This design was run with modified .lib files in place of the original ASAP7 PDK's. Gate delays, capacitances and power were changed (see the excerpt below), so these are not the results of the original ASAP7. The PDK's .lef, .gds and wire RC files are unchanged.

[config.mk]
export PLATFORM = asap7
export DESIGN_NAME = fpaddsub_issue_arbiter
export DESIGN_NICKNAME = d
export VERILOG_FILES = /design/src/rtl/fpaddsub_pkg.sv /design/src/rtl/fpaddsub_rr_arbiter.sv /design/src/rtl/fpaddsub_issue_arbiter.sv
export SDC_FILE = /design/constraint.sdc
export NUM_CORES = 1
export LEC_CHECK = 0
export ABC_AREA = 1
export BC_NLDM_LIB_FILES = /design/modified/asap7sc7p5t_AO_RVT_FF_nldm_211120.lib /design/modified/asap7sc7p5t_INVBUF_RVT_FF_nldm_220122.lib /design/modified/asap7sc7p5t_OA_RVT_FF_nldm_211120.lib /design/modified/asap7sc7p5t_SIMPLE_RVT_FF_nldm_211120.lib /design/modified/asap7sc7p5t_SEQ_RVT_FF_nldm_220123.lib
export CAP_MARGIN = 15
export CORE_MARGIN = 1
export CORE_UTILIZATION = 25
export CORNER = BC
export CTS_CLUSTER_SIZE = 40
export DETAILED_ROUTE_END_ITERATION = 8
export DONT_BUFFER_PORTS = 1
export PLACE_DENSITY = 0.42
export SETUP_SLACK_MARGIN = 5.0
export SLEW_MARGIN = 20
export SYNTH_ARGS = -nofsm -noshare
export SYNTH_HDL_FRONTEND = slang
export SYNTH_HIERARCHICAL = 1
export SYNTH_MINIMUM_KEEP_SIZE = 0
export SYNTH_SLANG_ARGS = --single-unit
export TNS_END_PERCENT = 20
[constraint.sdc]
# times in ps, capacitances in fF
create_clock -name clk -period 310 [get_ports clk]
set_clock_uncertainty 10 [all_clocks]
set_input_delay 31 -clock clk [delete_from_list [all_inputs] [get_ports clk]]
set_output_delay 31 -clock clk [all_outputs]
set_load 10 [all_outputs]
[src/rtl/fpaddsub_pkg.sv]
// fpaddsub_pkg: shared constants for the FP add/sub issue path.
package fpaddsub_pkg;

    localparam int unsigned FP_W   = 32;
    // Depth of the current FPAddSub pipeline, fu_valid to fu_res.
    localparam int unsigned FP_LAT = 4;

    localparam logic OP_ADD = 1'b0;
    localparam logic OP_SUB = 1'b1;

    // Map a requester op bit onto the unit's OpMode encoding.
    function automatic logic op_mode(input logic sub);
        return sub ? OP_SUB : OP_ADD;
    endfunction

endpackage

[src/rtl/fpaddsub_rr_arbiter.sv]
// fpaddsub_rr_arbiter: combinational N-way round-robin grant.
// Searches upward from ptr with wrap; hold forces an all-zero grant.
module fpaddsub_rr_arbiter #(
    parameter int unsigned N  = 4,
    parameter int unsigned TW = 2
) (
    input  logic [N-1:0]  valid,
    input  logic [TW-1:0] ptr,
    input  logic          hold,
    output logic [N-1:0]  grant,
    output logic [TW-1:0] grant_idx,
    output logic          found
);

    // First pass covers indices at or above ptr, second pass wraps to the rest.
    always_comb begin
        grant     = '0;
        grant_idx = '0;
        found     = 1'b0;
        if (!hold) begin
            for (int i = 0; i < int'(N); i++) begin
                if (!found && valid[i] && (TW'(i) >= ptr)) begin
                    grant[i]  = 1'b1;
                    grant_idx = TW'(i);
                    found     = 1'b1;
                end
            end
            for (int i = 0; i < int'(N); i++) begin
                if (!found && valid[i]) begin
                    grant[i]  = 1'b1;
                    grant_idx = TW'(i);
                    found     = 1'b1;
                end
            end
        end
    end

endmodule

[src/rtl/fpaddsub_issue_arbiter.sv]
// fpaddsub_issue_arbiter: shares one fixed-latency FP add/sub unit among N
// requesters. Round-robin grant, registered issue, tag pipe to route each
// result back to its owner, in-flight counter for idle.
// Optional: FPADDSUB_ARB_PERF_EN adds saturating perf_issue/perf_conflict.
module fpaddsub_issue_arbiter
    import fpaddsub_pkg::*;
#(
    parameter int unsigned N   = 4,
    parameter int unsigned W   = FP_W,
    parameter int unsigned LAT = FP_LAT,
    parameter int unsigned TW  = (N > 1) ? $clog2(N) : 1
) (
    input  logic           clk,
    input  logic           rst_n,
    input  logic [N-1:0]   req_valid,
    output logic [N-1:0]   req_ready,
    input  logic [N*W-1:0] req_a,
    input  logic [N*W-1:0] req_b,
    input  logic [N-1:0]   req_op,
    input  logic           hold,
    output logic           fu_valid,
    output logic [W-1:0]   fu_a,
    output logic [W-1:0]   fu_b,
    output logic           fu_op,
    input  logic [W-1:0]   fu_res,
    output logic [N-1:0]   res_valid,
    output logic [W-1:0]   res_data,
    output logic [TW-1:0]  res_tag,
    output logic           idle
`ifdef FPADDSUB_ARB_PERF_EN
    ,
    output logic [31:0]    perf_issue,
    output logic [31:0]    perf_conflict
`endif
);

    localparam int unsigned CW = $clog2(LAT + 3);

    logic [TW-1:0]  ptr_q;
    logic [TW-1:0]  grant_idx;
    logic           accept;
    logic [W-1:0]   sel_a;
    logic [W-1:0]   sel_b;
    logic           sel_op;
    logic [TW-1:0]  tag_q;
    logic [LAT-1:0] pipe_v_q;
    logic [TW-1:0]  pipe_tag_q [LAT];
    logic [N-1:0]   ret_onehot;
    logic [CW-1:0]  inflight_q;
    logic           strobe;

    fpaddsub_rr_arbiter #(
        .N  (N),
        .TW (TW)
    ) u_rr (
        .valid     (req_valid),
        .ptr       (ptr_q),
        .hold      (hold),
        .grant     (req_ready),
        .grant_idx (grant_idx),
        .found     (accept)
    );

    // Operand select; the grant is one-hot so a plain priority loop suffices.
    always_comb begin
        sel_a  = '0;
        sel_b  = '0;
        sel_op = 1'b0;
        for (int i = 0; i < int'(N); i++) begin
            if (req_ready[i]) begin
                sel_a  = req_a[i*W +: W];
                sel_b  = req_b[i*W +: W];
                sel_op = req_op[i];
            end
        end
    end

    // Pointer advance and issue register.
    always_ff @(posedge clk or negedge rst_n) begin
        if (!rst_n) begin
            ptr_q    <= '0;
            fu_valid <= 1'b0;
            fu_a     <= '0;
            fu_b     <= '0;
            fu_op    <= OP_ADD;
            tag_q    <= '0;
        end else begin
            fu_valid <= accept;
            if (accept) begin
                ptr_q <= (grant_idx == TW'(N - 1)) ? '0 : grant_idx + TW'(1);
                fu_a  <= sel_a;
                fu_b  <= sel_b;
                fu_op <= op_mode(sel_op);
                tag_q <= grant_idx;
            end
        end
    end

    // Tag pipe mirrors the unit; its last stage lines up with fu_res.
    always_ff @(posedge clk or negedge rst_n) begin
        if (!rst_n) begin
            pipe_v_q <= '0;
            for (int s = 0; s < int'(LAT); s++) pipe_tag_q[s] <= '0;
        end else begin
            pipe_v_q[0]   <= fu_valid;
            pipe_tag_q[0] <= tag_q;
            for (int s = 1; s < int'(LAT); s++) begin
                pipe_v_q[s]   <= pipe_v_q[s-1];
                pipe_tag_q[s] <= pipe_tag_q[s-1];
            end
        end
    end

    // Decode the returning tag into a requester strobe.
    always_comb begin
        ret_onehot = '0;
        for (int i = 0; i < int'(N); i++) begin
            ret_onehot[i] = (pipe_tag_q[LAT-1] == TW'(i));
        end
    end

    // Result register; fu_res is only sampled when its tag slot is valid.
    always_ff @(posedge clk or negedge rst_n) begin
        if (!rst_n) begin
            res_valid <= '0;
            res_data  <= '0;
            res_tag   <= '0;
        end else begin
            res_valid <= pipe_v_q[LAT-1] ? ret_onehot : '0;
            if (pipe_v_q[LAT-1]) begin
                res_data <= fu_res;
                res_tag  <= pipe_tag_q[LAT-1];
            end
        end
    end

    assign strobe = |res_valid;

    // In-flight count: issue adds, result strobe retires.
    always_ff @(posedge clk or negedge rst_n) begin
        if (!rst_n) begin
            inflight_q <= '0;
        end else if (accept && !strobe) begin
            inflight_q <= inflight_q + CW'(1);
        end else if (!accept && strobe) begin
            inflight_q <= inflight_q - CW'(1);
        end
    end

    assign idle = (inflight_q == '0);

`ifdef FPADDSUB_ARB_PERF_EN
    logic conflict;

    // More than one bit set means contention for the unit.
    assign conflict = ((req_valid & (req_valid - N'(1))) != '0) && !hold;

    // Saturating performance counters.
    always_ff @(posedge clk or negedge rst_n) begin
        if (!rst_n) begin
            perf_issue    <= '0;
            perf_conflict <= '0;
        end else begin
            if (accept && (perf_issue != '1)) perf_issue <= perf_issue + 32'd1;
            if (conflict && (perf_conflict != '1)) perf_conflict <= perf_conflict + 32'd1;
        end
    end
`endif

endmodule

[asap7_excerpts/config.mk]
# Excerpt of asap7/config.mk
# A value set with ?= is a default, which the design's own settings replace.
export DONT_USE_CELLS          = *x1p*_ASAP7* *xp*_ASAP7*
export DONT_USE_CELLS          += SDF* ICG*
export IO_PLACER_H             ?= M4
export IO_PLACER_V             ?= M5
export PLACE_DENSITY ?= 0.60
export MIN_ROUTING_LAYER       ?= M2
export MIN_CLK_ROUTING_LAYER   ?= M4
export MAX_ROUTING_LAYER       ?= M7
[asap7_excerpts/tech.lef]
# Excerpt of asap7/lef/asap7_tech_1x_201209.lef
LAYER M2
  TYPE ROUTING ;
  DIRECTION HORIZONTAL ;
  WIDTH 0.018 ;
  PITCH 0.045 0.036 ;
END M2
LAYER M3
  TYPE ROUTING ;
  DIRECTION VERTICAL ;
  PITCH 0.036 ;
  WIDTH 0.018 ;
END M3
LAYER M4
  TYPE ROUTING ;
  DIRECTION HORIZONTAL ;
  PITCH 0.048 ;
  WIDTH 0.024 ;
END M4
LAYER M5
  TYPE ROUTING ;
  DIRECTION VERTICAL ;
  PITCH 0.048 ;
  WIDTH 0.024 ;
END M5
LAYER M6
  TYPE ROUTING ;
  DIRECTION HORIZONTAL ;
  PITCH 0.064 ;
  WIDTH 0.032 ;
END M6
LAYER M7
  TYPE ROUTING ;
  DIRECTION VERTICAL ;
  PITCH 0.064 ;
  WIDTH 0.032 ;
  TYPE ROUTING ;
  DIRECTION VERTICAL ;
END M7
# Excerpt of asap7/lef/asap7sc7p5t_28_R_1x_220121a.lef
SITE asap7sc7p5t
  CLASS CORE ;
  SIZE 0.054 BY 0.270 ;
END asap7sc7p5t
[asap7_excerpts/setRC.tcl]
# Excerpt of asap7/setRC.tcl
# Resistance in kohm and capacitance in fF, per um of wire. Final timing uses extracted values instead.
set_layer_rc -layer M2 -resistance 4.62311E-02 -capacitance 1.84542E-01
set_layer_rc -layer M3 -resistance 3.63251E-02 -capacitance 1.53955E-01
set_layer_rc -layer M4 -resistance 2.03083E-02 -capacitance 1.89434E-01
set_layer_rc -layer M5 -resistance 1.93005E-02 -capacitance 1.71593E-01
set_layer_rc -layer M6 -resistance 1.18619E-02 -capacitance 1.76146E-01
set_layer_rc -layer M7 -resistance 1.25311E-02 -capacitance 1.47030E-01
set_wire_rc -signal -resistance 3.23151E-02 -capacitance 1.73323E-01
set_wire_rc -clock -resistance 5.13971E-02 -capacitance 1.44549E-01
[asap7_excerpts/modified/cells.lib]
/* modified .lib: these are not the original PDK's values */
/* Excerpt of the modified library that the flow read. It holds, for a selection of cell families,
   the type with the most total area after synthesis of the first run. Some cells of the worst setup
   path after synthesis of the first run are included. Some of that path's arcs have their delay
   table, with only the index points near the path's slews and loads. Where several tables fit an
   arc's edges, the slowest sets its delay; tables that set no delay on this path are left out. The
   other tables are samples, cut to their first index points. Units and nominal conditions, the same
   in each file, are given once. Other cells, attributes and tables are omitted. */
/* /design/modified/asap7sc7p5t_AO_RVT_FF_nldm_211120.lib (modified) */
library (asap7sc7p5t_AO_RVT_FF_nldm_211120) {
  delay_model : table_lookup;
  capacitive_load_unit (1,ff);
  leakage_power_unit : "1pW";
  time_unit : "1ps";
  voltage_unit : "1V";
  nom_voltage : 0.77;
  lu_table_template (delay_template_7x7_x1) {
    variable_1 : input_net_transition;
    variable_2 : total_output_net_capacitance;
  }
  cell (AOI21x1_ASAP7_75t_R) {
    area : 0.11664;
    leakage_power () {
      value : 63.0182;
    }
    pin (Y) {
      direction : output;
      function : "(!A1 * !B) + (!A2 * !B)";
      max_capacitance : 23.04;
      timing () {
        related_pin : "A2";
        timing_sense : negative_unate;
        timing_type : combinational;
        cell_rise (delay_template_7x7_x1) {
          index_1 ("5, 10, 20");
          index_2 ("11.52, 23.04");
          values ( \
            "40.9942, 75.1148", \
            "42.4946, 76.5856", \
            "45.3646, 79.438" \
          );
        }
      }
      timing () {
        related_pin : "B";
        timing_sense : negative_unate;
        timing_type : combinational;
        when : "(A1 * !A2)";
        cell_fall (delay_template_7x7_x1) {
          index_1 ("10, 20, 40, 80");
          index_2 ("0.36, 0.72, 1.44, 2.88");
          values ( \
            "6.50211, 7.59171, 9.5028, 12.6247", \
            "8.10805, 9.56709, 12.0434, 15.9893", \
            "10.2573, 12.1303, 15.3943, 20.6744", \
            "13.1268, 15.505, 19.7181, 26.4277" \
          );
        }
      }
    }
    pin (A1) {
      direction : input;
      capacitance : 1.05382;
    }
    pin (A2) {
      direction : input;
      capacitance : 0.926304;
    }
    pin (B) {
      direction : input;
      capacitance : 1.05538;
    }
  }
}
/* /design/modified/asap7sc7p5t_INVBUF_RVT_FF_nldm_220122.lib (modified) */
library (asap7sc7p5t_INVBUF_RVT_FF_nldm_211120) {
  lu_table_template (delay_template_7x7_x1) {
    variable_1 : input_net_transition;
    variable_2 : total_output_net_capacitance;
  }
  power_lut_template (power_template_7x7_x1) {
    variable_1 : input_transition_time;
    variable_2 : total_output_net_capacitance;
  }
  cell (BUFx2_ASAP7_75t_R) {
    area : 0.0729;
    leakage_power () {
      value : 53.9267;
    }
    pin (Y) {
      direction : output;
      function : "A";
      max_capacitance : 92.16;
    }
    pin (A) {
      direction : input;
      capacitance : 0.68668;
    }
  }
  cell (BUFx3_ASAP7_75t_R) {
    area : 0.08748;
    pin (Y) {
      direction : output;
      function : "A";
      max_capacitance : 92.16;
      timing () {
        related_pin : "A";
        timing_sense : positive_unate;
        timing_type : combinational;
        cell_rise (delay_template_7x7_x1) {
          index_1 ("5, 10, 20");
          index_2 ("5.76, 11.52");
          values ( \
            "18.2704, 24.276", \
            "19.9608, 25.9578", \
            "23.0457, 28.9941" \
          );
        }
      }
    }
    pin (A) {
      direction : input;
      capacitance : 0.82528;
    }
  }
  cell (INVx1_ASAP7_75t_R) {
    area : 0.04374;
    leakage_power () {
      value : 25.1145;
    }
    pin (Y) {
      direction : output;
      function : "!A";
      max_capacitance : 46.08;
      timing () {
        related_pin : "A";
        timing_sense : negative_unate;
        timing_type : combinational;
        cell_rise (delay_template_7x7_x1) {
          index_1 ("5, 10, 20, 40");
          index_2 ("2.88, 5.76, 11.52");
          values ( \
            "12.5794, 21.2736, 38.6526", \
            "14.4764, 23.216, 40.5599", \
            "18.4854, 27.2296, 44.5185", \
            "24.6568, 35.1999, 52.7628" \
          );
        }
      }
      internal_power () {
        related_pin : "A";
        rise_power (power_template_7x7_x1) {
          index_1 ("5, 10");
          index_2 ("0.72, 1.44, 2.88");
          values ( \
            "0.106158, 0.109332, 0.111938", \
            "0.102211, 0.104122, 0.106056" \
          );
        }
      }
    }
    pin (A) {
      direction : input;
      capacitance : 0.676879;
    }
  }
}
/* /design/modified/asap7sc7p5t_OA_RVT_FF_nldm_211120.lib (modified) */
library (asap7sc7p5t_OA_RVT_FF_nldm_211120) {
  lu_table_template (delay_template_7x7_x1) {
    variable_1 : input_net_transition;
    variable_2 : total_output_net_capacitance;
  }
  cell (OA21x2_ASAP7_75t_R) {
    area : 0.10206;
    leakage_power () {
      value : 107.738;
    }
    pin (Y) {
      direction : output;
      function : "(A1 * B) + (A2 * B)";
      max_capacitance : 92.16;
      timing () {
        related_pin : "A1";
        timing_sense : positive_unate;
        timing_type : combinational;
        cell_rise (delay_template_7x7_x1) {
          index_1 ("5, 10");
          index_2 ("1.44, 2.88");
          values ( \
            "24.9326, 28.9666", \
            "27.2623, 31.2973" \
          );
        }
      }
    }
    pin (A1) {
      direction : input;
      capacitance : 0.661642;
    }
    pin (A2) {
      direction : input;
      capacitance : 0.693884;
    }
    pin (B) {
      direction : input;
      capacitance : 0.680863;
    }
  }
}
/* /design/modified/asap7sc7p5t_SIMPLE_RVT_FF_nldm_211120.lib (modified) */
library (asap7sc7p5t_SIMPLE_RVT_FF_nldm_250407) {
  lu_table_template (delay_template_7x7) {
    variable_1 : input_net_transition;
    variable_2 : total_output_net_capacitance;
  }
  power_lut_template (power_template_7x7) {
    variable_1 : input_transition_time;
    variable_2 : total_output_net_capacitance;
  }
  cell (AND2x2_ASAP7_75t_R) {
    area : 0.08748;
    cell_leakage_power : 59.4032;
    leakage_power () {
      value : 59.4032;
    }
    pin (Y) {
      direction : output;
      function : "(A * B)";
      max_capacitance : 92.16;
      timing () {
        related_pin : "A";
        timing_sense : positive_unate;
        timing_type : combinational;
        cell_rise (delay_template_7x7) {
          index_1 ("5, 10");
          index_2 ("1.44, 2.88, 5.76");
          values ( \
            "21.4033, 25.0682, 31.3901", \
            "22.8319, 26.4933, 32.8069" \
          );
        }
      }
    }
    pin (A) {
      direction : input;
      capacitance : 0.593803;
    }
    pin (B) {
      direction : input;
      capacitance : 0.605862;
    }
  }
  cell (NAND2x1_ASAP7_75t_R) {
    area : 0.08748;
    cell_leakage_power : 43.8137;
    leakage_power () {
      value : 43.8137;
    }
    pin (Y) {
      direction : output;
      function : "(!A) + (!B)";
      max_capacitance : 46.08;
      timing () {
        related_pin : "B";
        timing_sense : negative_unate;
        timing_type : combinational;
        cell_rise (delay_template_7x7) {
          index_1 ("5, 10");
          index_2 ("0.72, 1.44");
          values ( \
            "5.98043, 7.97961", \
            "7.49172, 9.51973" \
          );
        }
      }
      internal_power () {
        related_pin : "B";
        rise_power (power_template_7x7) {
          index_1 ("5, 10, 20");
          index_2 ("0.72, 1.44, 2.88");
          values ( \
            "0.160575, 0.17556, 0.189272", \
            "0.146454, 0.159455, 0.174578", \
            "0.141462, 0.14924, 0.159674" \
          );
        }
      }
    }
    pin (A) {
      direction : input;
      capacitance : 1.02503;
    }
    pin (B) {
      direction : input;
      capacitance : 1.02652;
    }
  }
  cell (NOR2x1_ASAP7_75t_R) {
    area : 0.08748;
    cell_leakage_power : 45.4142;
    leakage_power () {
      value : 45.4142;
    }
    pin (Y) {
      direction : output;
      function : "(!A * !B)";
      max_capacitance : 46.08;
    }
    pin (A) {
      direction : input;
      capacitance : 0.980496;
    }
    pin (B) {
      direction : input;
      capacitance : 0.993771;
    }
  }
  cell (NOR3x1_ASAP7_75t_R) {
    area : 0.16038;
    pin (Y) {
      direction : output;
      function : "(!A * !B * !C)";
      max_capacitance : 46.08;
      timing () {
        related_pin : "A";
        timing_sense : negative_unate;
        timing_type : combinational;
        cell_rise (delay_template_7x7) {
          index_1 ("5, 10, 20, 40");
          index_2 ("0.72, 1.44");
          values ( \
            "7.85892, 10.2769", \
            "9.45505, 11.9054", \
            "11.4716, 14.6972", \
            "14.1235, 18.2686" \
          );
        }
      }
    }
    pin (A) {
      direction : input;
      capacitance : 1.29171;
    }
    pin (B) {
      direction : input;
      capacitance : 1.25684;
    }
    pin (C) {
      direction : input;
      capacitance : 1.22148;
    }
  }
  cell (OR3x1_ASAP7_75t_R) {
    area : 0.08748;
    cell_leakage_power : 48.0524;
    leakage_power () {
      value : 48.0524;
    }
    pin (Y) {
      direction : output;
      function : "(A) + (B) + (C)";
      max_capacitance : 46.08;
      timing () {
        related_pin : "A";
        timing_sense : positive_unate;
        timing_type : combinational;
        cell_rise (delay_template_7x7) {
          index_1 ("5, 10, 20");
          index_2 ("0.72, 1.44");
          values ( \
            "10.9841, 13.2727", \
            "12.5314, 14.8229", \
            "14.645, 16.9695" \
          );
        }
      }
    }
    pin (A) {
      direction : input;
      capacitance : 0.62101;
    }
    pin (B) {
      direction : input;
      capacitance : 0.582528;
    }
    pin (C) {
      direction : input;
      capacitance : 0.613955;
    }
  }
  cell (TIEHIx1_ASAP7_75t_R) {
    area : 0.04374;
    cell_leakage_power : 0.683228;
    leakage_power () {
      value : 0.683228;
    }
    pin (H) {
      direction : output;
      function : "1";
    }
  }
  cell (XOR2x2_ASAP7_75t_R) {
    area : 0.16038;
    cell_leakage_power : 105.672;
    leakage_power () {
      value : 105.672;
    }
    pin (Y) {
      direction : output;
      function : "(A * !B) + (!A * B)";
      max_capacitance : 92.16;
      timing () {
        related_pin : "A";
        timing_sense : non_unate;
        timing_type : combinational;
        cell_rise (delay_template_7x7) {
          index_1 ("5, 10");
          index_2 ("1.44, 2.88, 5.76");
          values ( \
            "21.1238, 23.4879, 27.5124", \
            "22.4656, 24.8335, 28.8571" \
          );
        }
      }
    }
    pin (A) {
      direction : input;
      capacitance : 0.816577;
    }
    pin (B) {
      direction : input;
      capacitance : 0.887027;
    }
  }
}
/* /design/modified/asap7sc7p5t_SEQ_RVT_FF_nldm_220123.lib (modified) */
library (asap7sc7p5t_SEQ_RVT_FF_nldm_220123) {
  lu_table_template (delay_template_7x7) {
    variable_1 : input_net_transition;
    variable_2 : total_output_net_capacitance;
  }
  power_lut_template (passive_power_template_7x1) {
    variable_1 : input_transition_time;
  }
  cell (DFFASRHQNx1_ASAP7_75t_R) {
    area : 0.37908;
    leakage_power () {
      value : 177.324;
    }
    pin (QN) {
      direction : output;
      function : "IQN";
      max_capacitance : 46.08;
      timing () {
        related_pin : "CLK";
        timing_sense : non_unate;
        timing_type : rising_edge;
        cell_fall (delay_template_7x7) {
          index_1 ("5, 10");
          index_2 ("1.44, 2.88");
          values ( \
            "34.779, 40.2107", \
            "36.101, 41.5333" \
          );
        }
      }
    }
    pin (CLK) {
      direction : input;
      capacitance : 0.588688;
      internal_power () {
        when : "(!D * !RESETN * !SETN * !QN)";
        rise_power (passive_power_template_7x1) {
          index_1 ("5, 10");
          values ( \
            "0.204045, 0.201093" \
          );
        }
      }
    }
    pin (D) {
      direction : input;
      capacitance : 0.729412;
    }
    pin (RESETN) {
      direction : input;
      capacitance : 0.939404;
    }
    pin (SETN) {
      direction : input;
      capacitance : 1.36242;
    }
    ff (IQN,IQNN) {
      clear : "!SETN";
      clocked_on : "CLK";
      next_state : "!D";
      preset : "!RESETN";
    }
  }
}
# results with the modified .lib
Word level (Yosys, flattened, before mapping)
Cells that the tools add are included.

Equality and inequality tests: 4. Add/sub/neg operators: 3. Muxes and demuxes: 49. Reductions and logical operators: 25. Magnitude comparators: 3.

Operator list (count): $mux W32 (8); $mux W1 (29); $mux W2 (8); $logic_and A1 B1 Y1 (12); $logic_not A1 Y1 (9); $mux W4 (2); $eq A2 B2 Y1 const B (3); $mux W3 (2); $ge A1 B2 Y1 const A (2); $reduce_or A4 Y1 (1); $add A3 B1 Y3 const B (1); $logic_not A3 Y1 (1); $sub A3 B1 Y3 const B (1); $add A2 B1 Y2 const B (1); $eq A2 B1 Y1 const B (1); $ge A2 B2 Y1 const A (1); $logic_not A2 Y1 (1); $reduce_bool A2 Y1 (1).

Input port bits: 299. Bits in registers: 123.

Longest topological paths before layout
Gate-level depths: netlist of the first run.

Depth after elaboration: 39. Depth in mapped cells: 18. Mapped depth without buffers: 16.

Cells and area by module
Netlist of the first run, hierarchy kept.

By module, submodules not included: fpaddsub_issue_arbiter (cells each 1136, times used 1, area an instance 136.104 um2, seq. area each 46.627 um2); fpaddsub_rr_arbiter (cells each 36, times used 1, area an instance 3.922 um2, seq. area each 0.000 um2).

Least setup slack after synthesis of the first run
Ideal clock, no wire load.

Path kind: reg2reg. Start point: reg ptr_q[1]. End point: reg fu_a[27]. Cell stages (with the launch flop): 16. Clock period less this slack: 307.1 ps. Setup slack: 2.9 ps. Arrival time: 284.1 ps. Setup time: 12.9 ps. Path through: DFFASRHQNx1 -> INVx1 -> INVx3 -> NAND3x2 -> NAND3x2 -> NOR3x1 -> NAND3x1 -> AOI21x1 -> BUFx6f -> BUFx3 -> AOI21x1 -> NAND2x1 -> NAND2x1 -> NAND2x1 -> NAND2x1 -> NAND2x1.

Elaborated cells between the ends (all ways): 48.

RTL lines: start, declared (RTL line fpaddsub_issue_arbiter.sv:39) `logic [TW-1:0] ptr_q;`; start signal, assigned (RTL line fpaddsub_issue_arbiter.sv:90) `ptr_q <= (grant_idx == TW'(N - 1)) ? '0 : grant_idx + TW'(1);`; $ge A1 B2 Y1 (RTL line fpaddsub_rr_arbiter.sv:22) `if (!found && valid[i] && (TW'(i) >= ptr)) begin`; $logic_and A1 B1 Y1 (RTL line fpaddsub_rr_arbiter.sv:22); $mux W1 (RTL line fpaddsub_rr_arbiter.sv:22); $mux W1 (RTL line fpaddsub_rr_arbiter.sv:20) `if (!hold) begin`; $logic_not A1 Y1 (RTL line fpaddsub_rr_arbiter.sv:22); $logic_and A1 B1 Y1 (2 in series) (RTL line fpaddsub_rr_arbiter.sv:22); $mux W1 (RTL line fpaddsub_rr_arbiter.sv:22); $mux W1 (RTL line fpaddsub_rr_arbiter.sv:20); [... 15 more ...]; $mux W1 (RTL line fpaddsub_rr_arbiter.sv:29) `if (!found && valid[i]) begin`; $mux W1 (RTL line fpaddsub_rr_arbiter.sv:20); $logic_not A1 Y1 (RTL line fpaddsub_rr_arbiter.sv:29); $logic_and A1 B1 Y1 (RTL line fpaddsub_rr_arbiter.sv:29); $mux W1 (*) (RTL line fpaddsub_rr_arbiter.sv:29); $mux W4 (*) (RTL line fpaddsub_rr_arbiter.sv:20); named net req_ready[2] (RTL line fpaddsub_issue_arbiter.sv:16) `output logic [N-1:0] req_ready,`; $mux W32 (*) (2 in series) (RTL line fpaddsub_issue_arbiter.sv:70) `if (req_ready[i]) begin`; end signal, assigned (RTL line fpaddsub_issue_arbiter.sv:91) `fu_a <= sel_a;`; end, declared (RTL line fpaddsub_issue_arbiter.sv:22) `output logic [W-1:0] fu_a,`.

Mark *: on every way through the listed nets, which the timed path passes. The rest lies on a longest branch. The select of a mux whose other input is x is not followed. A chain may end at the register's enable or synchronous reset.

Worst setup path in the final report of the first run
Start point: reg ptr_q[1]. End point: reg fu_b[12].

Word-level cells in the longest chain between the ends: 35. Elaborated cells between the ends (all ways): 48.

RTL lines: $ge A1 B2 Y1 (RTL line fpaddsub_rr_arbiter.sv:22); $logic_and A1 B1 Y1 (RTL line fpaddsub_rr_arbiter.sv:22); $mux W1 (RTL line fpaddsub_rr_arbiter.sv:22); $mux W1 (RTL line fpaddsub_rr_arbiter.sv:20); $logic_not A1 Y1 (RTL line fpaddsub_rr_arbiter.sv:22); $logic_and A1 B1 Y1 (2 in series) (RTL line fpaddsub_rr_arbiter.sv:22); $mux W1 (RTL line fpaddsub_rr_arbiter.sv:22); $mux W1 (RTL line fpaddsub_rr_arbiter.sv:20); [... 18 more ...]; $logic_and A1 B1 Y1 (RTL line fpaddsub_rr_arbiter.sv:29); $mux W1 (RTL line fpaddsub_rr_arbiter.sv:29); $mux W1 (RTL line fpaddsub_rr_arbiter.sv:20); $logic_not A1 Y1 (RTL line fpaddsub_rr_arbiter.sv:29); $logic_and A1 B1 Y1 (RTL line fpaddsub_rr_arbiter.sv:29); $mux W1 (RTL line fpaddsub_rr_arbiter.sv:29); $mux W4 (RTL line fpaddsub_rr_arbiter.sv:20); $mux W32 (RTL line fpaddsub_issue_arbiter.sv:70); end signal, assigned (RTL line fpaddsub_issue_arbiter.sv:92) `fu_b <= sel_b;`; end, declared (RTL line fpaddsub_issue_arbiter.sv:23) `output logic [W-1:0] fu_b,`.

Several ways; a longest one is shown, not always the timed one. The select of a mux whose other input is x is not followed.

Cells and area after synthesis of the first run, for the excerpt's cell types
Instances and area: DFFASRHQNx1 (count 123, area of all instances 46.627 um2); NAND2x1 (count 468, area of all instances 40.941 um2); INVx1 (count 197, area of all instances 8.617 um2); AOI21x1 (count 69, area of all instances 8.048 um2); OA21x2 (count 67, area of all instances 6.838 um2); NOR2x1 (count 41, area of all instances 3.587 um2); BUFx2 (count 36, area of all instances 2.624 um2); BUFx3 (count 20, area of all instances 1.750 um2); XOR2x2 (count 4, area of all instances 0.642 um2); AND2x2 (count 3, area of all instances 0.262 um2); NOR3x1 (count 1, area of all instances 0.160 um2); OR3x1 (count 1, area of all instances 0.087 um2); TIEHIx1 (count 1, area of all instances 0.044 um2); types not in the excerpt (13) (count 141, area of all instances 19.800 um2); total (count 1172, area of all instances 140.026 um2).

Slew, load and delay along the worst setup path after synthesis of the first run
Ideal clock, no wire load.

Path kind: reg2reg. Clock arrival at the launching flip-flop: 0.0 ps.

Arc by arc: DFFASRHQNx1 (arc CLK to QN, transitions rise to fall, input transition 0.0 ps, fanout 2, load 1.66 fF, cell delay 34.3 ps, output arrival 34.3 ps); INVx1 (arc A to Y, transitions fall to rise, input transition 17.4 ps, fanout 3, load 3.99 fF, cell delay 20.8 ps, output arrival 55.1 ps); INVx3 (arc A to Y, transitions rise to fall, input transition 30.9 ps, fanout 3, load 6.64 fF, cell delay 16.4 ps, output arrival 71.5 ps); NAND3x2 (arc B to Y, transitions fall to rise, input transition 20.5 ps, fanout 2, load 3.78 fF, cell delay 17.1 ps, output arrival 88.7 ps); NAND3x2 (arc A to Y, transitions rise to fall, input transition 20.4 ps, fanout 3, load 3.91 fF, cell delay 11.3 ps, output arrival 100.0 ps); NOR3x1 (arc A to Y, transitions fall to rise, input transition 16.2 ps, fanout 1, load 1.35 fF, cell delay 13.2 ps, output arrival 113.2 ps); NAND3x1 (arc A to Y, transitions rise to fall, input transition 19.2 ps, fanout 2, load 1.85 fF, cell delay 10.5 ps, output arrival 123.8 ps); AOI21x1 (arc A2 to Y, transitions fall to rise, input transition 15.2 ps, fanout 5, load 13.65 fF, cell delay 50.3 ps, output arrival 174.0 ps); BUFx6f (arc A to Y, transitions rise to rise, input transition 96.8 ps, fanout 10, load 7.42 fF, cell delay 30.8 ps, output arrival 204.8 ps); BUFx3 (arc A to Y, transitions rise to rise, input transition 14.9 ps, fanout 10, load 10.55 fF, cell delay 26.4 ps, output arrival 231.3 ps); AOI21x1 (arc B to Y, transitions rise to fall, input transition 27.3 ps, fanout 1, load 0.99 fF, cell delay 11.5 ps, output arrival 242.8 ps); NAND2x1 (arc A to Y, transitions fall to rise, input transition 14.6 ps, fanout 1, load 1.02 fF, cell delay 11.2 ps, output arrival 254.0 ps); NAND2x1 (arc B to Y, transitions rise to fall, input transition 12.5 ps, fanout 1, load 1.03 fF, cell delay 7.1 ps, output arrival 261.1 ps); NAND2x1 (arc B to Y, transitions fall to rise, input transition 8.8 ps, fanout 1, load 1.02 fF, cell delay 8.0 ps, output arrival 269.1 ps); NAND2x1 (arc B to Y, transitions rise to fall, input transition 16.2 ps, fanout 1, load 1.03 fF, cell delay 7.6 ps, output arrival 276.7 ps); NAND2x1 (arc B to Y, transitions fall to rise, input transition 9.7 ps, fanout 1, load 0.73 fF, cell delay 7.4 ps, output arrival 284.1 ps).

Arrival time: 284.1 ps. Required time: 287.1 ps. Setup slack: 2.9 ps.

# results with the modified .lib
==> results of run 1 <==
-- per-layer routing --
| layer | vias up | GRT usage (%) | share of wire, % |
|---|---|---|---|
| M4 | 280 | 4.31 | 11 |
| M3 | 896 | 13.5 | 47 |
| M6 | 4 | 0 | 0.022 |
| M1 | 4970 | - | - |
| M2 | 6747 | 15.6 | 36 |
| M7 | - | 0 | 0.044 |
| M5 | 4 | 3.69 | 6.3 |
-- flip-flops by register name, summed over array words and instances, names as in the netlist --
| name | cells |
|---|---|
| ptr_q | 2 |
| res_valid | 4 |
| tag_q | 2 |
| fu_a | 32 |
| fu_valid | 1 |
| fu_op | 1 |
| res_tag | 2 |
| pipe_tag_q | 8 |
| fu_b | 32 |
| inflight_q | 3 |
| res_data | 32 |
| pipe_v_q | 4 |
-- timing repair --
item,CTS,global route
hold buffers,300,360
setup buffers,14,3
setup endpoints to repair,49,70
hold endpoints to repair,226,81
pin swaps,12,18
cloned,4,0
-- logic make-up (layout without fill, tap and decap cells) --
logic type,Yosys count,after routing,synth area share (%)
compound gates,173,173,13.0
xor+xnor,4,4,0.458
buf+inv,274,961,11.6
flops,123,123,33.3
other cells,1,123,0.0312
simple gates,597,597,41.6
-- placed cells by master (no fill, tap or decap), types with 2 or more instances in the layout --
cell type,count
BUFx2,659
AOI21x1,69
BUFx16f,18
INVx6,5
OA21x2,67
CKINVDCx5p33,3
AO21x1,36
INVx4,4
NAND3x2,2
XOR2x2,4
NAND3x1,71
BUFx10,3
DFFASRHQNx1,123
BUFx3,27
INVx1,194
BUFx6f,18
BUFx4f,3
NAND2x1,467
NAND2x2,7
BUFx24,3
TIEHIx1,123
BUFx12f,10
INVx3,4
AND3x1,3
CKINVDCx8,2
AND2x2,3
NOR2x1,41
INVx2,4
BUFx8,2
-- final cells by class --
type / count / share of cell area (%)
flip-flops and latches: 123 / 22.2
inverters: 203 / 4.38
well taps: 174 / 2.41
repair buffers: 726 / 27.8
multi-input cells: 774 / 36.7
clock inverters: 13 / 1.12
clock buffers: 19 / 2.83
tie cells: 123 / 2.56
-- metrics by stage --
stage               instance area, um2  power, W  hold slack, ps
floorplan                          145   0.00141            6.46
global placement                   149   0.00149            15.6
detailed placement                 149   0.00149            15.1
CTS                                182   0.00253           -39.2
global route                       210   0.00272           -17.8
finish                             210   0.00261           -14.2
-- worst max-delay path: stages (launching register included) --
cell,delay [ps]
DFFASRHQNx1,40
INVx2,15
INVx3,13
NAND3x2,16
NAND3x2,11
NOR3x1,14
NAND3x1,12
AOI21x1,23
BUFx3,25
BUFx12f,19
BUFx12f,19
AOI21x1,11
NAND2x1,14
NAND2x1,8
NAND2x1,8
NAND2x1,10
NAND2x1,8
-- report_power, final --
group | switching (W) | internal [W]
Combinational | 0.000945 | 0.000368
Sequential | 0.0000477 | 0.000379
Clock | 0.000393 | 0.000478
-- worst max-delay path by stage --
stage / startpoint / depth (start not counted) / to
after floorplan: ptr_q[1] / 15 / fu_a[27]
after CTS: ptr_q[1] / 11 / req_ready[1]
after global placement: ptr_q[1] / 15 / fu_a[3]
after global routing: ptr_q[1] / 18 / fu_b[11]
final: ptr_q[1] / 16 / fu_b[12]
after detailed placement: ptr_q[1] / 15 / fu_a[3]
==> flow_summary_export.csv, run 1 <==
group,metric,value,unit
outcome,status,"finished with violations",
outcome,failed_checks,"negative hold slack",
clock_network,tritoncts,"done",
sta,rsz0062_at_grt,"yes",
routing,wl_m2,1.61,mm
routing,drtIter0Drc,188,
routing,dr.pass1.iters,4,
sta,fmax,3.26,GHz
routing,drcViolationCount,0,
logic_synthesis,synth.most_common_cell,"NAND2x1",
floorplanning,dieArea,659,um2
logic_synthesis,synthCells,1172,
clock_network,clock_path_buffers,2,
grt,first_global_vias,10600,
routing,m4WireLength,521,um
final_layout,final_util,37.9,%
final_layout,multi_input_area,77.1,um2
sta,slew_viol_final,0,
floorplanning,design.core.area,554,um2
power,power_density,12400,mW/mm2
floorplanning,start_util,25.3,%
final_layout,fillers,2496,
placed_design,place_hpwl,2.95,mm
critical_path,worst_r2r_startpoint,"ptr_q[1]",
floorplanning,die_y,25.7,um
power,ir_drop,0.00412,V
flow_run,maxCapViolCount,0,
critical_path,worstSetupStartpointType,"flop",
sta,fin_tns_setup,0,ps
sta,tightest_slew,112,ps
hold_path,holdPathStages,7,
logic_synthesis,syn_area_per_cell,0.119,um2
routing,ant_nets,0,
hold_path,hold_class,"input port to flop",
final_layout,layout-drive-gt1-share,43.0,%
sta,fin_crit_sh,98.8,%
final_layout,area_growth,50.1,%
logic_synthesis,synth_commonest_cells,"468 x NAND2x1, 197 x INVx1, 123 x DFFASRHQNx1",
logic_synthesis,yosysTopAreaCell,"DFFASRHQNx1",
logic_synthesis,synth_flop_cell,"DFFASRHQNx1",
clock_network,htreeDepth,4,
logic_synthesis,synthTopCellsByArea,"DFFASRHQNx1 33%, NAND2x1 29%, NAND3x1 8.1%",
logic_synthesis,synthArstFlopShare,100,%
routing,vias_per_cell,5.99,
placed_design,dp.cells,1441,
grt,grt_pass1_wl,6.05,mm
placed_design,gp_congestion,0.574,
routing,vias,12900,
critical_path,critPathMaxFanout,12,
final_layout,nNetsFinal,2267,
critical_path,cp-end-kind,"flop",
sta,finalWorstSetupSlack,3.63,ps
logic_synthesis,yosysTopAreaCellShare,33.3,%
clock_network,cts_made_buffers,17,
logic_synthesis,netlist_area,140,um2
hold_path,hold_end,"fu_b[16]",
final_layout,regArea,46.6,um2
floorplanning,die_w,25.7,um
critical_path,cp.required,360,ps
placed_design,port_buffers,0,
placed_design,pre_cts_ws,7.62,ps
routing,wl_m3,2.11,mm
power,p_leak,82.7,nW
clock_network,path_clk_slew,12,ps
clock_network,clock-root-buffer,"BUFx8",
grt,grt.total_usage,7.49,%
critical_path,crit_arrival,357,ps
floorplanning,io_pins,408,
sta,finalCriticalPeriod,306,ps
critical_path,r2r_setup_slack,4,ps
routing,wirelength,4.53,mm
final_layout,antenna-diode-count,0,
final_layout,instances_no_fill,2155,
clock_network,insertion_delay,77,ps
grt,grt_max_degree,104,
clock_network,cts_sinks,123,
logic_synthesis,yosysWarnings,33,
critical_path,r2r-end,"fu_b[12]",
sta,setup_viol,0,
logic_synthesis,synth.distinct_cells,26,
hold_path,worstHoldStart,"req_b[48]",
grt,overflow,0,
floorplanning,num_rows,87,
sta,finalHoldViolCount,65,
critical_path,r2r_cells,16,
sta,slew_headroom,65.0,%
sta,worst_hold_slack,-14.2,ps
logic_synthesis,synth_seq_cells,123,
critical_path,worst-setup-path-type,"flop to flop",
logic_synthesis,ys_seq_area_share,33.3,%
routing,route.detailed.wl_per_inst,2.10,um
Power figures use the tool's default switching activity.
==> inputs of run 2 (changes only) <==
PLACE_DENSITY = default   (was 0.42)
REMOVE_ABC_BUFFERS = 1   (was default)
# results with the modified .lib
==> flow_summary_export.csv, run 2 (same netlist as run 1, synthesis figures left out) <==
group,metric,value,unit
hold_path,hold_class,"input port to flop",
outcome,status,"finished with violations",
clock_network,path_clk_slew,16,ps
routing,vias,13600,
critical_path,r2r_setup_slack,-22,ps
critical_path,cp_top_family,"buffers and inverters",
final_layout,multi_input_area,77.1,um2
floorplanning,io_pins,408,
final_layout,layout_commonest_cell,"BUFx2",
routing,dr.pass1.iters,5,
sta,finalWorstSetupSlack,-21.9,ps
floorplanning,die_w,25.7,um
critical_path,crit_arrival,378,ps
sta,fin_tns_setup,-504,ps
power,ir_drop,0.00422,V
critical_path,worst_r2r_startpoint,"ptr_q[1]",
final_layout,antenna-diode-count,0,
routing,drcViolationCount,0,
sta,rsz0062_at_grt,"yes",
placed_design,dp.cells,1451,
sta,finalHoldViolCount,65,
final_layout,layout-drive-gt1-share,43.6,%
critical_path,r2r_cells,17,
power,power_density,12800,mW/mm2
grt,overflow,0,
critical_path,critPathMaxFanout,18,
grt,grt.total_usage,7.20,%
sta,finalCriticalPeriod,332,ps
hold_path,holdPathStages,7,
routing,vias_per_cell,6.26,
sta,fmax,3.01,GHz
final_layout,area_growth,52.2,%
routing,m4WireLength,665,um
placed_design,port_buffers,0,
sta,setup_viol,33,
final_layout,nNetsFinal,2286,
final_layout,fillers,2156,
critical_path,path_cells,"INVx2 > INVx3 > NAND3x2 > NAND3x2 > BUFx3 > NOR3x1 > NAND3x1 > AOI21x1 > BUFx6f > BUFx3 > BUFx12f > AOI21x1 > NAND2x1 > NAND2x1 > NAND2x1 > NAND2x1 > NAND2x1",
flow_run,maxCapViolCount,0,
critical_path,critPathSlowestCell,"DFFASRHQNx1",
routing,wl_m3,2.31,mm
routing,wl_m2,1.54,mm
critical_path,worst-setup-path-type,"flop to flop",
clock_network,clock_path_buffers,2,
placed_design,gp_congestion,0.580,
routing,drtIter0Drc,214,
sta,slew_headroom,21.5,%
grt,grt_max_degree,90,
grt,first_global_vias,10700,
final_layout,instances_no_fill,2174,
routing,wirelength,4.82,mm
grt,grt_pass1_wl,5.91,mm
floorplanning,die_y,25.7,um
hold_path,worstHoldStart,"req_b[4]",
critical_path,cp_common_cell,"NAND2x1",
sta,fin_crit_sh,107,%
floorplanning,dieArea,659,um2
critical_path,cp-end-kind,"flop",
routing,ant_nets,0,
final_layout,regArea,46.6,um2
clock_network,cts_made_buffers,17,
floorplanning,num_rows,87,
sta,worst_hold_slack,-34.9,ps
clock_network,htreeDepth,4,
final_layout,final_util,38.4,%
clock_network,clock-root-buffer,"BUFx8",
critical_path,cp.required,356,ps
final_layout,final_cell_mix,"662 x BUFx2, 467 x NAND2x1, 193 x INVx1",
sta,slew_viol_final,0,
clock_network,insertion_delay,80,ps
sta,tightest_slew,251,ps
critical_path,worstSetupStartpointType,"flop",
clock_network,tritoncts,"done",
hold_path,hold_end,"fu_b[4]",
final_layout,largestRegisters,"fu_a x32, fu_b x32, res_data x32",
critical_path,r2r-end,"fu_b[6]",
floorplanning,start_util,25.3,%
power,p_leak,84.5,nW
critical_path,cp_num_buf_inv,6,
outcome,failed_checks,"negative hold slack, negative setup slack",
critical_path,critical_path.max_stage_delay,40,ps
floorplanning,design.core.area,554,um2
routing,route.detailed.wl_per_inst,2.21,um
placed_design,place_hpwl,2.84,mm
clock_network,cts_sinks,123,
-- run 2: cell types whose count changed in the layout (fill, tap and decap cells not counted), sizes merged --
cell	change
CKINVDC	+1
BUF	+23
INV	-5
-- run 2: stage by stage --
stage	worst slack (ps)	instance area (um2)	total power, W	hold slack (ps)
after floorplan	-454	138	0.00149	6.46
after global placement	8.42	150	0.00150	15.1
after detailed placement	3.96	150	0.00150	15.0
after CTS	-23.6	183	0.00258	-38.4
after global routing	-32.1	213	0.00282	-34.0
final	-21.9	213	0.00273	-34.9
-- run 2: worst max path at each step --
stage | from | slack [ps] | cells after the start | to
5_1_grt | ptr_q[1] | -32 | 11 | req_ready[2]
6_report | ptr_q[1] | -22 | 17 | fu_b[6]
3_5_place_dp | ptr_q[1] | 4 | 16 | fu_a[3]
2_1_floorplan | ptr_q[1] | -454 | 12 | inflight_q[2]
4_1_cts | ptr_q[0] | -24 | 11 | req_ready[2]
3_3_place_gp | ptr_q[1] | 8 | 16 | fu_a[0]
-- run 2: area by class of cell --
type                       instances  area share (%)
clock buffer                      23            3.26
clock inverter                     9            1.07
inverter                         203            4.32
multi-input combinational        774            36.2
sequential                       123            21.9
tap                              174            2.38
tie                              123            2.52
timing repair buffer             745            28.4
-- run 2: what timing repair did --
item	CTS	global route
setup endpoints to repair	8	69
cloned	1	1
endpoints found under the hold margin	225	94
hold buffers	300	363
setup buffers	10	16
pin swaps	8	29
-- run 2: worst reg2reg max path, stage delays in order, from the launching register on --
cell,delay (ps)
DFFASRHQNx1,40
INVx2,18
INVx3,15
NAND3x2,19
NAND3x2,11
BUFx3,18
NOR3x1,12
NAND3x1,11
AOI21x1,17
BUFx6f,19
BUFx3,29
BUFx12f,26
AOI21x1,22
NAND2x1,13
NAND2x1,8
NAND2x1,9
NAND2x1,9
NAND2x1,8
-- run 2: metal layers --
layer	vias to the layer above	track usage, %	part of all wire, %
M6	0	0	0.021
M3	1264	13.2	48
M4	279	3.90	14
M5	4	3.12	6.1
M2	7048	15.4	32
M7	-	0	0
M1	5008	-	-
-- run 2: report_power, final --
| part | internal (W) | switching (W) |
|---|---|---|
| clock | 0.000561 | 0.000392 |
| sequential | 0.000379 | 0.0000487 |
| combinational | 0.000382 | 0.000963 |
==> inputs of run 3 (changes only) <==
ABC_AREA = 0   (was 1)
# results with the modified .lib
==> flow_summary_export.csv, run 3 <==
group,metric,value,unit
outcome,status,"finished with violations",
outcome,failed_checks,"negative setup slack",
final_layout,layout_commonest_cell,"BUFx2",
placed_design,gp_congestion,0.581,
floorplanning,num_rows,78,
routing,vias,11500,
logic_synthesis,yosysTopAreaCell,"DFFASRHQNx1",
final_layout,final_cell_mix,"521 x BUFx2, 126 x INVx1, 123 x DFFASRHQNx1, 123 x TIEHIx1, 102 x AO21x1",
sta,worst_hold_slack,0.714,ps
grt,first_global_vias,9623,
grt,grt.total_usage,8.17,%
grt,overflow,0,
grt,grt_pass1_wl,5.38,mm
final_layout,nNetsFinal,1838,
clock_network,insertion_delay,80,ps
floorplanning,die_y,23.2,um
hold_path,holdPathStages,4,
logic_synthesis,synth_commonest_cells,"128 x INVx1, 123 x DFFASRHQNx1, 102 x AND2x2, 102 x AO21x1, 76 x OA21x2",
sta,slew_viol_final,0,
clock_network,clock_path_buffers,2,
sta,finalWorstSetupSlack,-19.7,ps
logic_synthesis,synthCells,895,
clock_network,htreeDepth,4,
floorplanning,design.core.area,446,um2
hold_path,worstHoldStart,"req_a[127]",
hold_path,hold_end,"fu_a[31]",
clock_network,tritoncts,"done",
critical_path,worst_r2r_startpoint,"ptr_q[1]",
clock_network,path_clk_slew,15,ps
critical_path,r2r_setup_slack,-20,ps
placed_design,place_hpwl,2.57,mm
logic_synthesis,netlist_area,113,um2
sta,fmax,3.03,GHz
final_layout,area_growth,48.7,%
routing,wirelength,4.16,mm
routing,route.detailed.wl_per_inst,2.44,um
final_layout,antenna-diode-count,0,
placed_design,port_buffers,0,
routing,drcViolationCount,0,
critical_path,critPathMaxFanout,15,
power,ir_drop,0.00558,V
logic_synthesis,synth_flop_cell,"DFFASRHQNx1",
sta,fin_tns_setup,-613,ps
routing,wl_m3,1.91,mm
logic_synthesis,synthTopCellsByArea,"DFFASRHQNx1 41%, AND2x2 7.9%, AO21x1 7.9%",
critical_path,cp-end-kind,"flop",
routing,dr.pass1.iters,4,
logic_synthesis,synthArstFlopShare,100,%
routing,wl_m2,1.26,mm
routing,m4WireLength,753,um
flow_run,maxCapViolCount,0,
logic_synthesis,synth.most_common_cell,"INVx1",
clock_network,cts_made_buffers,17,
sta,finalHoldViolCount,0,
sta,fin_crit_sh,106,%
floorplanning,dieArea,540,um2
sta,finalCriticalPeriod,330,ps
sta,setup_viol,63,
final_layout,largestRegisters,"fu_a x32, fu_b x32, res_data x32",
logic_synthesis,syn_area_per_cell,0.126,um2
sta,tightest_slew,195,ps
critical_path,r2r-end,"fu_a[29]",
routing,drtIter0Drc,288,
logic_synthesis,yosysWarnings,33,
power,post-layout-total-power,0.00213,W
critical_path,crit_arrival,382,ps
critical_path,worst-setup-path-type,"flop to flop",
critical_path,crit_start,"ptr_q[1]",
critical_path,cp.required,363,ps
final_layout,fillers,1816,
routing,ant_nets,0,
clock_network,cts_sinks,123,
hold_path,hold_class,"input port to flop",
critical_path,r2r_cells,9,
logic_synthesis,ys_seq_area_share,41.3,%
logic_synthesis,synth_seq_cells,123,
logic_synthesis,yosysTopAreaCellShare,41.3,%
power,p_leak,70.5,nW
logic_synthesis,synth.distinct_cells,28,
sta,slew_headroom,39.0,%
clock_network,clock-root-buffer,"BUFx4",
grt,grt_max_degree,79,
floorplanning,die_w,23.2,um
final_layout,layout-drive-gt1-share,56.1,%
sta,rsz0062_at_grt,"yes",
power,power_density,12700,mW/mm2
routing,vias_per_cell,6.71,
floorplanning,start_util,25.3,%
critical_path,worstSetupStartpointType,"flop",
floorplanning,io_pins,408,
run 3: cell count changes in the layout (fill, tap and decap cells not counted), moves of 13 or more:
cell and change:
NAND2x1 -400, BUFx2 -141, AND2x2 +98, NAND3x1 -71, AND3x1 +68, AOI21x1 -68, INVx1 -67, AO21x1 +66
OA211x2 +65, OR3x1 +61, NOR2x1 -38, BUFx10 +17, BUFx16f -17, BUFx3 -13
run 3: timing repair:
item	4_1_cts	5_1_grt
cloned	6	0
endpoints found under the setup margin	67	68
setup buffers	10	0
pin swaps	6	11
hold buffers	238	285
endpoints found under the hold margin	224	87
run 3: critical path, stage by stage (launching register included):
cell and delay (ps):
DFFASRHQNx1 37, INVx2 12, OA21x2 30, OA211x2 31, OA211x2 39, BUFx10 23, BUFx3 26, AND3x1 36
OA21x2 28, OA211x2 31
run 3: logic make-up after synthesis:
kind of cell           after synthesis  share of synthesized area [%]
XOR/XNOR                             5                          0.711
other                                1                         0.0388
AO/OA/AOI/OAI                      251                           22.5
buffers and inverters              205                           11.3
flip-flops                         123                           41.3
AND/OR/NAND/NOR                    310                           24.1
run 3: through the flow:
step,setup slack (ps),std cells,area (um2),utilization [%]
2_1_floorplan,-215,946,111,-
3_3_place_gp,-4.50,1137,120,26.9
3_5_place_dp,-6.11,1137,120,26.9
4_1_cts,-20.3,1423,147,32.9
5_1_grt,-27.8,1708,168,37.6
6_report,-19.7,1708,168,37.6
run 3: worst max path at each step:
stage	to	slack (ps)	depth (start not counted)
2_1_floorplan	fu_b[30]	-215	8
3_3_place_gp	fu_a[8]	-5	8
3_5_place_dp	fu_b[7]	-6	8
4_1_cts	req_ready[0]	-20	6
5_1_grt	req_ready[2]	-28	8
6_report	fu_a[29]	-20	9
run 3: power breakdown:
group          total [W]  internal (W)  switching (W)
combinational    0.00101      0.000372       0.000636
clock           0.000671      0.000340       0.000331
sequential      0.000451      0.000381      0.0000697
total            0.00213       0.00109        0.00104
run 3: area by class of cell:
cell class / instances / area [um2] / share of cell area [%]
clock inverters: 12 / 1.52 / 0.904
inverters: 134 / 6.14 / 3.66
tie cells: 123 / 5.38 / 3.21
clock buffers: 20 / 4.33 / 2.58
well taps: 156 / 4.55 / 2.71
repair buffers: 574 / 45.7 / 27.3
multi-input cells: 566 / 53.4 / 31.9
flip-flops and latches: 123 / 46.6 / 27.8
run 3: per-layer routing:
metal  track usage, %  share of wire (%)
M2               16.0                 30
M6                  0                  0
M5               3.65                5.6
M4               5.92                 18
M3               15.0                 46
M7                  0               0.12
